## src/rtl/sc_mult_seq_pkg.sv

```systemverilog
// Shared types and helpers for the multi-channel start/done sequencer and its arbiters.
package sc_mult_seq_pkg;

  typedef enum logic [1:0] {
    ST_IDLE  = 2'd0,
    ST_START = 2'd1,
    ST_CHECK = 2'd2,
    ST_GAP   = 2'd3
  } state_e;

  localparam int unsigned ERRW = 8;

  function automatic int unsigned clog2(input int unsigned n);
    int unsigned r;
    r = 0;
    for (int unsigned v = n - 1; v > 0; v = v >> 1) r++;
    return r;
  endfunction

endpackage

```

## src/rtl/sc_roundrobin_pick.sv

```systemverilog
// Combinational round-robin picker: first set mask bit strictly above cur_i, wrapping to bit 0.
module sc_roundrobin_pick #(
  parameter int unsigned N  = 4,
  parameter int unsigned IW = 2
) (
  input  logic [N-1:0]  mask_i,
  input  logic [IW-1:0] cur_i,
  output logic [IW-1:0] nxt_o,
  output logic          valid_o
);

  logic [IW-1:0] above_idx;
  logic [IW-1:0] wrap_idx;
  logic          above_vld;

  // wrap_idx ends up as the lowest set bit, so a lone bit equal to cur_i re-selects itself.
  always_comb begin
    above_idx = '0;
    wrap_idx  = '0;
    above_vld = 1'b0;
    valid_o   = 1'b0;
    for (int unsigned i = 0; i < N; i++) begin
      if (mask_i[i]) begin
        if (!valid_o) begin
          wrap_idx = IW'(i);
          valid_o  = 1'b1;
        end
        if (!above_vld && (i > 32'(cur_i))) begin
          above_idx = IW'(i);
          above_vld = 1'b1;
        end
      end
    end
    nxt_o = above_vld ? above_idx : wrap_idx;
  end

endmodule

```

## src/rtl/sc_statemachine_mult_seq.sv

```systemverilog
// Round-robin start/done sequencer for a bank of sequential multipliers,
// with per-operation watchdog, saturating timeout count and optional idle gap.
module sc_statemachine_mult_seq
  import sc_mult_seq_pkg::*;
#(
  parameter int unsigned NCH     = 4,
  parameter int unsigned CW      = 16,
  parameter int unsigned TIMEOUT = 1000,
  parameter int unsigned GAP     = 0
) (
  input  logic                   SC_STATEMACHINE_MULT_SEQ_CLOCK_50,
  input  logic                   SC_STATEMACHINE_MULT_SEQ_RESET_InHigh,
  input  logic                   SC_STATEMACHINE_MULT_SEQ_enable_InHigh,
  input  logic [NCH-1:0]         SC_STATEMACHINE_MULT_SEQ_chmask_In,
  input  logic [NCH-1:0]         SC_STATEMACHINE_MULT_SEQ_done_InHigh,
  output logic [NCH-1:0]         SC_STATEMACHINE_MULT_SEQ_start_Out,
  output logic [clog2(NCH)-1:0]  SC_STATEMACHINE_MULT_SEQ_chsel_Out,
  output logic                   SC_STATEMACHINE_MULT_SEQ_busy_Out,
  output logic                   SC_STATEMACHINE_MULT_SEQ_timeout_Out,
  output logic [ERRW-1:0]        SC_STATEMACHINE_MULT_SEQ_errcount_Out
);

  localparam int unsigned   CHW      = clog2(NCH);
  localparam logic [CW-1:0] TO_LAST  = CW'(TIMEOUT - 1);
  localparam logic [CW-1:0] GAP_LAST = CW'(GAP - 1);

  state_e          state_q, state_d;
  logic [CHW-1:0]  chsel_q, chsel_d;
  logic [CW-1:0]   cnt_q, cnt_d;
  logic [ERRW-1:0] err_q, err_d;
  logic            tmo_q, tmo_d;
  logic [CHW-1:0]  pick_idx;
  logic            pick_vld;
  logic            done_cur;
  logic            go_next;

  sc_roundrobin_pick #(
    .N  (NCH),
    .IW (CHW)
  ) u_pick (
    .mask_i  (SC_STATEMACHINE_MULT_SEQ_chmask_In),
    .cur_i   (chsel_q),
    .nxt_o   (pick_idx),
    .valid_o (pick_vld)
  );

  assign done_cur = SC_STATEMACHINE_MULT_SEQ_done_InHigh[chsel_q];

  always_comb begin
    state_d = state_q;
    chsel_d = chsel_q;
    cnt_d   = cnt_q;
    err_d   = err_q;
    tmo_d   = 1'b0;
    go_next = 1'b0;
    case (state_q)
      ST_IDLE:  go_next = 1'b1;
      ST_START: begin
        state_d = ST_CHECK;
        cnt_d   = '0;
      end
      ST_CHECK: begin
        if (done_cur || (cnt_q == TO_LAST)) begin
          // done on the last watchdog cycle takes priority over the timeout
          if (!done_cur) begin
            tmo_d = 1'b1;
            if (err_q != '1) err_d = err_q + 1'b1;
          end
          if (GAP > 0) begin
            state_d = ST_GAP;
            cnt_d   = '0;
          end else begin
            go_next = 1'b1;
          end
        end else begin
          cnt_d = cnt_q + 1'b1;
        end
      end
      ST_GAP: begin
        if (cnt_q == GAP_LAST) go_next = 1'b1;
        else                   cnt_d   = cnt_q + 1'b1;
      end
      default: state_d = ST_IDLE;
    endcase
    // IDLE, CHECK exit and GAP end share one selection step: enable/mask are only sampled here.
    if (go_next) begin
      if (SC_STATEMACHINE_MULT_SEQ_enable_InHigh && pick_vld) begin
        state_d = ST_START;
        chsel_d = pick_idx;
      end else begin
        state_d = ST_IDLE;
      end
    end
  end

  always_ff @(posedge SC_STATEMACHINE_MULT_SEQ_CLOCK_50 or posedge SC_STATEMACHINE_MULT_SEQ_RESET_InHigh) begin
    if (SC_STATEMACHINE_MULT_SEQ_RESET_InHigh) begin
      state_q <= ST_IDLE;
      chsel_q <= CHW'(NCH - 1);
      cnt_q   <= '0;
      err_q   <= '0;
      tmo_q   <= 1'b0;
    end else begin
      state_q <= state_d;
      chsel_q <= chsel_d;
      cnt_q   <= cnt_d;
      err_q   <= err_d;
      tmo_q   <= tmo_d;
    end
  end

  always_comb begin
    SC_STATEMACHINE_MULT_SEQ_start_Out = '0;
    if (state_q == ST_START) SC_STATEMACHINE_MULT_SEQ_start_Out = NCH'(1) << chsel_q;
    SC_STATEMACHINE_MULT_SEQ_chsel_Out    = chsel_q;
    SC_STATEMACHINE_MULT_SEQ_busy_Out     = (state_q != ST_IDLE);
    SC_STATEMACHINE_MULT_SEQ_timeout_Out  = tmo_q;
    SC_STATEMACHINE_MULT_SEQ_errcount_Out = err_q;
  end

endmodule
```

## config.mk

```make
export PLATFORM = ihp-sg13g2
export DESIGN_NAME = sc_statemachine_mult_seq
export DESIGN_NICKNAME = d
export VERILOG_FILES = /design/src/rtl/sc_mult_seq_pkg.sv /design/src/rtl/sc_roundrobin_pick.sv /design/src/rtl/sc_statemachine_mult_seq.sv
export SDC_FILE = /design/constraint.sdc
export NUM_CORES = 1
export LEC_CHECK = 0
export BUFFER_PORTS_ARGS = -buffer_cell sg13g2_buf_2
export CAP_MARGIN = 20
export CORE_MARGIN = 24
export CORE_UTILIZATION = 58
export DETAILED_ROUTE_END_ITERATION = 7
export HOLD_SLACK_MARGIN = 0.05
export PLACE_DENSITY_LB_ADDON = 0.08
export SKIP_LAST_GASP = 1
export SLEW_MARGIN = 10
export SYNTH_ARGS = -nofsm -noshare
export SYNTH_HDL_FRONTEND = slang
export SYNTH_SLANG_ARGS = --single-unit
```

## constraint.sdc

```tcl
create_clock -name SC_STATEMACHINE_MULT_SEQ_CLOCK_50 -period 1.8 [get_ports SC_STATEMACHINE_MULT_SEQ_CLOCK_50]
set_clock_uncertainty 0.1 [all_clocks]
set_input_delay 0.36 -clock SC_STATEMACHINE_MULT_SEQ_CLOCK_50 [delete_from_list [all_inputs] [get_ports SC_STATEMACHINE_MULT_SEQ_CLOCK_50]]
set_output_delay 0.36 -clock SC_STATEMACHINE_MULT_SEQ_CLOCK_50 [all_outputs]
set_load 0.005 [all_outputs]
```

==> results of run 1 <==
## report_power, final
part / switching, mW / total [mW] / internal [mW]
Sequential: 0.146 / 1.24 / 1.10
Combinational: 0.366 / 0.600 / 0.234
Clock: 0.158 / 0.346 / 0.187
Total: 0.670 / 2.19 / 1.52
## routing by layer
layer	track usage [%]	part of all wire (%)
Metal4	0	4.1
Metal3	8.986	42
Metal2	16.20	54
Metal5	0	0
## worst register-to-register path, delay by kind of cell, from the launching register on
family,cells,stage delay [ns]
simple gates,4,0.64
buf+inv,2,0.37
flops,1,0.24
compound gates,1,0.17
## metrics by stage
step,hold WS (ns),setup slack [ns],total power [mW],utilization (%),area [sq um]
after detailed placement,0.1830,0.1393,1.839,65.37,3493
final,0.1898,0.1581,2.188,68.12,3640
after CTS,0.1924,0.1984,2.187,68.12,3640
after global routing,0.2079,0.04330,2.308,68.12,3640
after floorplan,0.1767,0.3102,1.653,-,3248
after global placement,0.1799,0.1628,1.810,65.37,3493
## registers in the layout (all words and copies together), names as in the netlist
signal and flops:
SC_STATEMACHINE_MULT_SEQ_chsel_Out 2, SC_STATEMACHINE_MULT_SEQ_errcount_Out 8, SC_STATEMACHINE_MULT_SEQ_timeout_Out 1, cnt_q 16, state_q 2
## path summary, 6_finish.rpt
| path | startpoint | to | slack (ns) |
|---|---|---|---|
| hold / removal | SC_STATEMACHINE_MULT_SEQ_errcount_Out[5] | SC_STATEMACHINE_MULT_SEQ_errcount_Out[5] | 0.19 |
| setup reg to reg | cnt_q[6] | cnt_q[5] | 0.16 |
| min in group asynchronous | SC_STATEMACHINE_MULT_SEQ_RESET_InHigh | cnt_q[13] | 0.41 |
| setup / recovery | cnt_q[6] | cnt_q[5] | 0.16 |
| max in group asynchronous | SC_STATEMACHINE_MULT_SEQ_RESET_InHigh | cnt_q[5] | 0.87 |
| hold reg to reg | SC_STATEMACHINE_MULT_SEQ_errcount_Out[5] | SC_STATEMACHINE_MULT_SEQ_errcount_Out[5] | 0.19 |
## layout make-up
class                           instances  area share [%]
Multi-Input combinational cell        156           44.47
Sequential cell                        29           39.03
Timing Repair Buffer                   44           10.07
Clock buffer                            9           3.589
Inverter                               16           2.393
Clock inverter                          3          0.4487
## kinds of logic (layout without fill, tap and decap cells)
kind of cell           Yosys count  in the layout
AO/OA/AOI/OAI                   33             33
XOR/XNOR                         6              6
AND/OR/NAND/NOR                111            111
buffers and inverters           29             72
flip-flops                      29             29
multiplexers                     6              6
## placed cells by master, fill, tap and decap left out
cell type  netlist  routed
inv_1           16      19
a221oi_1         2       2
and4_1           7       7
o21ai_1         22      22
nor4_2           1       1
buf_4            1       9
nand4_1          9       9
buf_2            2      26
mux2_1           5       5
nor2_1           6       6
xor2_1           1       1
nor2b_1          3       3
nand3_1         42      42
and2_1           2       2
a21oi_1          2       2
and3_1           4       4
or2_1            1       1
buf_1            9      18
a22oi_1          4       4
dfrbpq_1        29      29
nand2_1         12      12
a21o_1           3       3
nand2b_1         1       1
nor4_1           6       6
nand3b_1         2       2
nor3_1          15      15
xnor2_1          5       5
mux4_1           1       1
==> metrics, run 1 <==
Synth Flop Type=dfrbpq_1; Die ar.=15090 sq um; Final Cycle Share=91.22%; Slowest-stage cell, CP=and4_1; Tmin final=1.642 ns; share of cells above drive strength 1=14.01%; worst slew pin tran=0.2806 ns; WP data arrival=1.64 ns; hold_buf cts=0; number of instances in the placed design=245; critical path class=reg -> reg; depth of the most critical reg-to-reg path=7; Worst-path clk slew=0.04 ns; CP delay by family, top=simple AND/OR/NAND/NOR gates; Row Count=19; Yosys cell types=29; antenna violations before repair=0; Critical Path RT=1.80 ns; Final Hold Fails=0; RSZ-0062 raised after global routing=no; CP Max Fanout=8; Highest Clock Rate=609.1 MHz; fin. max-slew vios=0; Final ANT Viol Nets=0; Slew HR=88.81%; crit-path cells=and4_1, nand4_1, o21ai_1, buf_1, buf_1, nand3_1, nand3_1; post-synthesis xor/xnor area fraction=2.682%; Die H=122.8 um; routability cong.=0.4991; HP Class=reg -> reg; commonest cells in the synthesized netlist=nand3_1, dfrbpq_1, o21ai_1; syn avg cell area=15.18 sq um; count leader, synth=nand3_1; Top Ports=27; post-synthesis net count=225; Starting Density=60.78%; Layout area overhead=12.07%; Port Buffers=26; mean routed wirelength per cell=25.33 um; global-route wire length before repair=10520 um; Non-Filler Instances=257; vias per std cell=6.833; simple-gate share of the synthesized area=33.07%; Seq/Total Area, Yosys=43.75%; Pleak=127.3 nW; drt drc=0; post-synthesis compound-gate area fraction=10.11%; aggregate global-route resource usage=6.083%; Stages on worst setup path=7; synthesized cell area=3248 sq um; FF/Latch Area=1421 sq um; total gr overflow=0; CTS tree=done; largest net degree at the start of global routing=9; Detailed Route WL=6509 um; power per cell area=601.3 nW/um^2; fraction of synthesized area in multiplexers=3.967%; Area contributors post-synth=dfrbpq_1, nand3_1, o21ai_1; Die Wd=122.8 um; fill count=253; Root Buffer=buf_4; DRT Metal2 WL=3528 um; Worst setup EP type=register; max-cap violation count=0; Tapcells=0; total setup buffers inserted after CTS=0; max-fanout violation count=0; largest family of logic cells by synthesized area=simple AND/OR/NAND/NOR gates; Pre-Repair DR Iteration Count=4; Worst VDD drop=3269 uV; CTS max path bufs=2; Sink Count=29; setup tns final=0 ns; area taken by multi-input logic gates=1618 sq um; Startpoint Class=register; top-area cell type share of the netlist area=43.75%; final net count=267; Max stage delay on crit path=0.27 ns; Warnings, synthesis=1; vias in the first global route=1673; setup violators final=0; Yosys top cell by area=dfrbpq_1; total number of vias=1756; Antenna Cells=0; worst skew pair latency=0.22 ns; status=complete, no violations; Detail Placement HPWL=4844 um; wire length on Metal4=270 um; Metal3 wire len=2710 um; number of synthesized register bits=29; Worst Hold Path Cells=1; CTS buffer count=9; cts repair resizes=0; drt first-iter violations=215; Cells after Synth=214; CP bufs+invs=2; htree depth=3; CORE AREA=5343 sq um
No activity file was read; power rests on OpenSTA's default activity.
==> run 2, diff against run 1 <==
--- a/config.mk
+++ b/config.mk
@@ -5,10 +5,12 @@
 export SDC_FILE = /design/constraint.sdc
 export NUM_CORES = 1
 export LEC_CHECK = 0
+export ABC_AREA = 1
+export ABC_CLOCK_PERIOD_IN_PS = 1800
 export BUFFER_PORTS_ARGS = -buffer_cell sg13g2_buf_2
 export CAP_MARGIN = 20
 export CORE_MARGIN = 24
-export CORE_UTILIZATION = 58
+export CORE_UTILIZATION = 57
 export DETAILED_ROUTE_END_ITERATION = 7
 export HOLD_SLACK_MARGIN = 0.05
 export PLACE_DENSITY_LB_ADDON = 0.08
==> run 2 against run 1 <==
Net effect:
- die area fell by 3.8%
- count of clock-buffer cells in the layout did not move
- synthesized cell count rose by 1.4%
- register-to-register slack got worse by 0.098 ns
- critical path depth rose by 5
- largest cell class is now sequential cells
==> metrics, run 2 <==
vias per std cell=5.899; Area contributors post-synth=dfrbpq_1, nand2_1, nand3_1; Critical Path RT=1.79 ns; Port Buffers=26; Detailed Route WL=5834 um; Sink Count=29; fin area=3529 sq um; syn avg cell area=13.79 sq um; top-area cell type share of the netlist area=47.48%; critical path class=reg -> reg; setup tns final=0 ns; commonest cells in the synthesized netlist=nand2_1, inv_1, dfrbpq_1; hold_ws=0.1919 ns; largest net degree at the start of global routing=9; CORE AREA=4899 sq um; worst skew pair latency=0.22 ns; total gr overflow=0; number of instances in the placed design=254; post-route setup slack=0.06059 ns; status=complete, no violations; fill count=240; Die H=120.5 um; Tapcells=0; Worst setup EP type=register; Layout area overhead=17.95%; WP data arrival=1.73 ns; Top Ports=27; Highest Clock Rate=574.9 MHz; final cell utilization of the core=72.04%; most flop-heavy register=cnt_q; aggregate global-route resource usage=5.846%; Post-Place Cell Area=3290 sq um; Warnings, synthesis=1; routability cong.=0.5174; Root Buffer=buf_4; Final Hold Fails=0; drt first-iter violations=129; max-fanout violation count=0; worst slew pin tran=0.2295 ns; CTS max path bufs=2; antenna violations before repair=0; CTS tree=done; Cells after Synth=217; Detail Placement HPWL=4429 um; Pwr Total=1.856 mW; Pleak=101.7 nW; power per cell area=525.9 nW/um^2; hold_buf cts=0; Final Cycle Share=96.63%; synthesized cell area=2992 sq um; fin. max-slew vios=0; Die ar.=14510 sq um; Final ANT Viol Nets=0; Non-Filler Instances=276; Synth Flop Type=dfrbpq_1; vias in the first global route=1557; Antenna Cells=0; Startpoint Class=register; share of cells above drive strength 1=17.03%; post-synthesis net count=228; Worst-path clk slew=0.04 ns; Max stage delay on crit path=0.20 ns; CP bufs+invs=2; drt drc=0; crit-path cells=nand2_2, nor3_2, nand3_1, nor3_2, nand3_1, nor3_2, nand3_1, nand2_2, nand2_2, buf_1, buf_1, o21ai_1; Placement Setup Slack=0.03909 ns; Yosys top cell by area=dfrbpq_1; Slew HR=90.85%; Tmin final=1.739 ns; final net count=286; global-route wire length before repair=9252 um; count leader, synth=nand2_1; htree depth=3; total number of vias=1628; Slowest-stage cell, CP=dfrbpq_2; Starting Density=61.07%; max-cap violation count=0; mean routed wirelength per cell=21.14 um; Seq/Total Area, Yosys=47.48%; Largest register FFs=16; most frequent cells in the layout=inv_1, nand2_1, buf_2, dfrbpq_1, nand3_1; Die Wd=120.5 um; HP Class=reg -> reg; Row Count=18; Worst VDD drop=11000 uV; setup violators final=0; CTS buffer count=9; Pre-Repair DR Iteration Count=4; Yosys cell types=20; CP Max Fanout=8; number of synthesized register bits=29; CP delay by family, top=simple AND/OR/NAND/NOR gates; leading cell type in the layout, fill and taps excluded=inv_1
## run 2: cell count changes in the layout (fill, tap and decap cells not counted), moves of 5 or more
cell,before,now
nand2_1,12,33
inv_1,19,36
nand3_1,42,26
nor2_1,6,21
a21oi_1,2,12
and4_1,7,0
o21ai_1,22,15
buf_1,18,24
mux2_1,5,0
nand4_1,9,4
## run 2: power breakdown
group	switching (mW)	total, mW	internal [mW]
Combinational	0.312	0.495	0.184
Clock	0.155	0.342	0.187
Sequential	0.0569	1.02	0.961
## run 2: final cells by class
type	count	area (sq um)	share of cell area, %
multi-input combinational	150	1343	38.05
clock buffer	9	130.6	3.702
clock inverter	3	16.33	0.4627
timing repair buffer	52	433.6	12.29
sequential	29	1426	40.41
inverter	33	179.6	5.090
## run 2: final timing paths
check / to / slack [ns] / depth (start not counted) / start
max in group asynchronous: cnt_q[5] / 0.89 / 3 / SC_STATEMACHINE_MULT_SEQ_RESET_InHigh
worst min-delay path: SC_STATEMACHINE_MULT_SEQ_errcount_Out[5] / 0.19 / 1 / SC_STATEMACHINE_MULT_SEQ_errcount_Out[5]
worst min register to register: SC_STATEMACHINE_MULT_SEQ_errcount_Out[5] / 0.19 / 1 / SC_STATEMACHINE_MULT_SEQ_errcount_Out[5]
worst max register to register: cnt_q[2] / 0.06 / 12 / cnt_q[1]
min in group asynchronous: state_q[1] / 0.41 / 2 / SC_STATEMACHINE_MULT_SEQ_RESET_InHigh
worst max-delay path: cnt_q[2] / 0.06 / 12 / cnt_q[1]
## run 2: worst reg2reg max path, stage delays in order, from the launching register on
cell and delay, ns:
dfrbpq_2 0.20, nand2_2 0.07, nor3_2 0.13, nand3_1 0.15, nor3_2 0.13, nand3_1 0.13, nor3_2 0.12, nand3_1 0.16
nand2_2 0.08, nand2_2 0.11, buf_1 0.10, buf_1 0.07, o21ai_1 0.08
## run 2: logic make-up after synthesis
kind of cell    after synthesis  share of synthesized area [%]
simple gates                116                          33.23
compound gates               29                          8.914
xor+xnor                      5                          2.426
buf+inv                      38                          7.944
flops                        29                          47.48
## run 2: metal layers
| metal | global-route usage (%) | routed length [um] |
|---|---|---|
| Metal5 | 0 | 0 |
| Metal2 | 15.91 | 3294 |
| Metal4 | 0 | 286 |
| Metal3 | 8.371 | 2253 |
## run 2: timing repair
item | 4_1_cts | 5_1_grt
endpoints found under the setup margin | 0 | 19
gates resized for setup | 0 | 6
setup buffers | 0 | 10
==> run 3, diff against run 2 <==
--- a/config.mk
+++ b/config.mk
@@ -10,10 +10,10 @@
 export BUFFER_PORTS_ARGS = -buffer_cell sg13g2_buf_2
 export CAP_MARGIN = 20
 export CORE_MARGIN = 24
-export CORE_UTILIZATION = 57
+export CORE_UTILIZATION = 46
 export DETAILED_ROUTE_END_ITERATION = 7
 export HOLD_SLACK_MARGIN = 0.05
-export PLACE_DENSITY_LB_ADDON = 0.08
+export PLACE_DENSITY = 0.68
 export SKIP_LAST_GASP = 1
 export SLEW_MARGIN = 10
 export SYNTH_ARGS = -nofsm -noshare
==> run 3 against run 2 <==
Net effect:
- non-clock buffer count down 6
- cell count decreased by 2.2%
- total power hardly changed
- critical path type unchanged
- first-iteration DRC count fell by 37%
- register-to-register slack better by 0.05 ns
- via count down 6.0%
- sequential power about the same
- core utilization is 15 points lower
==> metrics, run 3 (synthesis results as in run 2) <==
status=complete, no violations; routability cong.=0.4887; worst skew pair latency=0.22 ns; total gr overflow=0; Detailed Route WL=5547 um; Starting Density=49.08%; Worst setup EP type=register; leading cell type in the layout, fill and taps excluded=inv_1; largest net degree at the start of global routing=9; max-fanout violation count=0; area taken by multi-input logic gates=1337 sq um; most flop-heavy register=cnt_q; Final ANT Viol Nets=0; HP Class=reg -> reg; Layout area overhead=16.92%; Die Wd=128.7 um; Tmin final=1.689 ns; htree depth=3; Critical Path RT=1.80 ns; max-cap violation count=0; drt first-iter violations=81; Top Ports=27; power per cell area=530.3 nW/um^2; post-route setup slack=0.1114 ns; most frequent cells in the layout=inv_1, nand2_1, buf_2, dfrbpq_1, nand3_1; Die H=128.7 um; CTS buffer count=9; Worst VDD drop=13730 uV; CTS tree=done; CORE AREA=6096 sq um; global-route wire length before repair=8985 um; CTS max path bufs=2; share of cells above drive strength 1=18.52%; vias per std cell=5.670; Startpoint Class=register; Post-Place Cell Area=3279 sq um; Antenna Cells=0; vias in the first global route=1567; total number of vias=1531; aggregate global-route resource usage=4.983%; mean routed wirelength per cell=20.54 um; Port Buffers=26; CP Max Fanout=7; Detail Placement HPWL=4211 um; Placement Setup Slack=0.06753 ns; RSZ-0062 raised after global routing=yes; fin. max-slew vios=0; Pre-Repair DR Iteration Count=4; critical path class=reg -> reg; Largest register FFs=16; FF/Latch Area=1426 sq um; drt drc=0; fill count=369; Final Cycle Share=93.81%; Pwr Total=1.855 mW; Sink Count=29; Tapcells=0; antenna violations before repair=0; Pleak=172.3 nW; WP data arrival=1.69 ns; Slew HR=90.76%; worst slew pin tran=0.2316 ns; final cell utilization of the core=57.38%; Die ar.=16550 sq um; Root Buffer=buf_4; Worst-path clk slew=0.04 ns; fin area=3498 sq um; setup violators final=0; Final Hold Fails=0; Row Count=20; final net count=280; Highest Clock Rate=592.2 MHz
-- run 3: cell types whose count changed in the layout (fill, tap and decap cells not counted), sizes merged --
cell  before  now
buf       61   55
-- run 3: worst max-delay path, stage by stage (launching register included) --
cell      delay (ns)
dfrbpq_2        0.21
nand2_2         0.08
nor3_2          0.12
nand3_1         0.14
nor3_2          0.10
nand3_1         0.13
nor3_2          0.14
nand3_1         0.14
nand2_2         0.06
buf_2           0.10
buf_4           0.11
nand3_1         0.08
nand2_1         0.05
-- run 3: final cells by class --
type,count,area share [%]
clock inverters,3,0.4668
flip-flops and latches,29,40.77
repair buffers,46,11.62
multi-input cells,150,38.23
inverters,33,5.187
clock buffers,9,3.734
-- run 3: path summary, 6_finish.rpt --
path	start	end	slack, ns	cells after the start
worst max-delay path	cnt_q[0]	cnt_q[0]	0.11	12
worst min-delay path	SC_STATEMACHINE_MULT_SEQ_errcount_Out[2]	SC_STATEMACHINE_MULT_SEQ_errcount_Out[2]	0.20	1
worst max register to register	cnt_q[0]	cnt_q[0]	0.11	12
worst min register to register	SC_STATEMACHINE_MULT_SEQ_errcount_Out[2]	SC_STATEMACHINE_MULT_SEQ_errcount_Out[2]	0.20	1
max in group asynchronous	SC_STATEMACHINE_MULT_SEQ_RESET_InHigh	SC_STATEMACHINE_MULT_SEQ_errcount_Out[4]	0.89	3
min in group asynchronous	SC_STATEMACHINE_MULT_SEQ_RESET_InHigh	SC_STATEMACHINE_MULT_SEQ_chsel_Out[0]	0.41	2
-- run 3: power by group --
group | internal, mW | total, mW | switching, mW
clock network | 0.187 | 0.351 | 0.164
logic | 0.182 | 0.487 | 0.305
registers | 0.961 | 1.02 | 0.0557
-- run 3: repair_timing --
| item | 4_1_cts | 5_1_grt |
|---|---|---|
| resized for setup | 0 | 11 |
| hold buffers | 0 | 0 |
| setup buffers | 0 | 6 |
| setup endpoints to repair | 0 | 19 |
-- run 3: per-stage QoR --
step,hold WS [ns],cells,TNS (ns)
finish,0.1972,270,0
global route,0.2338,270,-0.09934
CTS,0.2026,264,0
detailed placement,0.1869,252,0
global placement,0.1878,252,0
floorplan,0.1778,217,0
-- run 3: routing by layer --
| metal | up-vias | wire [um] | global-route usage (%) |
|---|---|---|---|
| Metal5 | - | 0 | 0 |
| Metal2 | 673 | 2884 | 11.81 |
| Metal1 | 840 | - | - |
| Metal4 | 0 | 84 | 0 |
| Metal3 | 18 | 2578 | 8.496 |
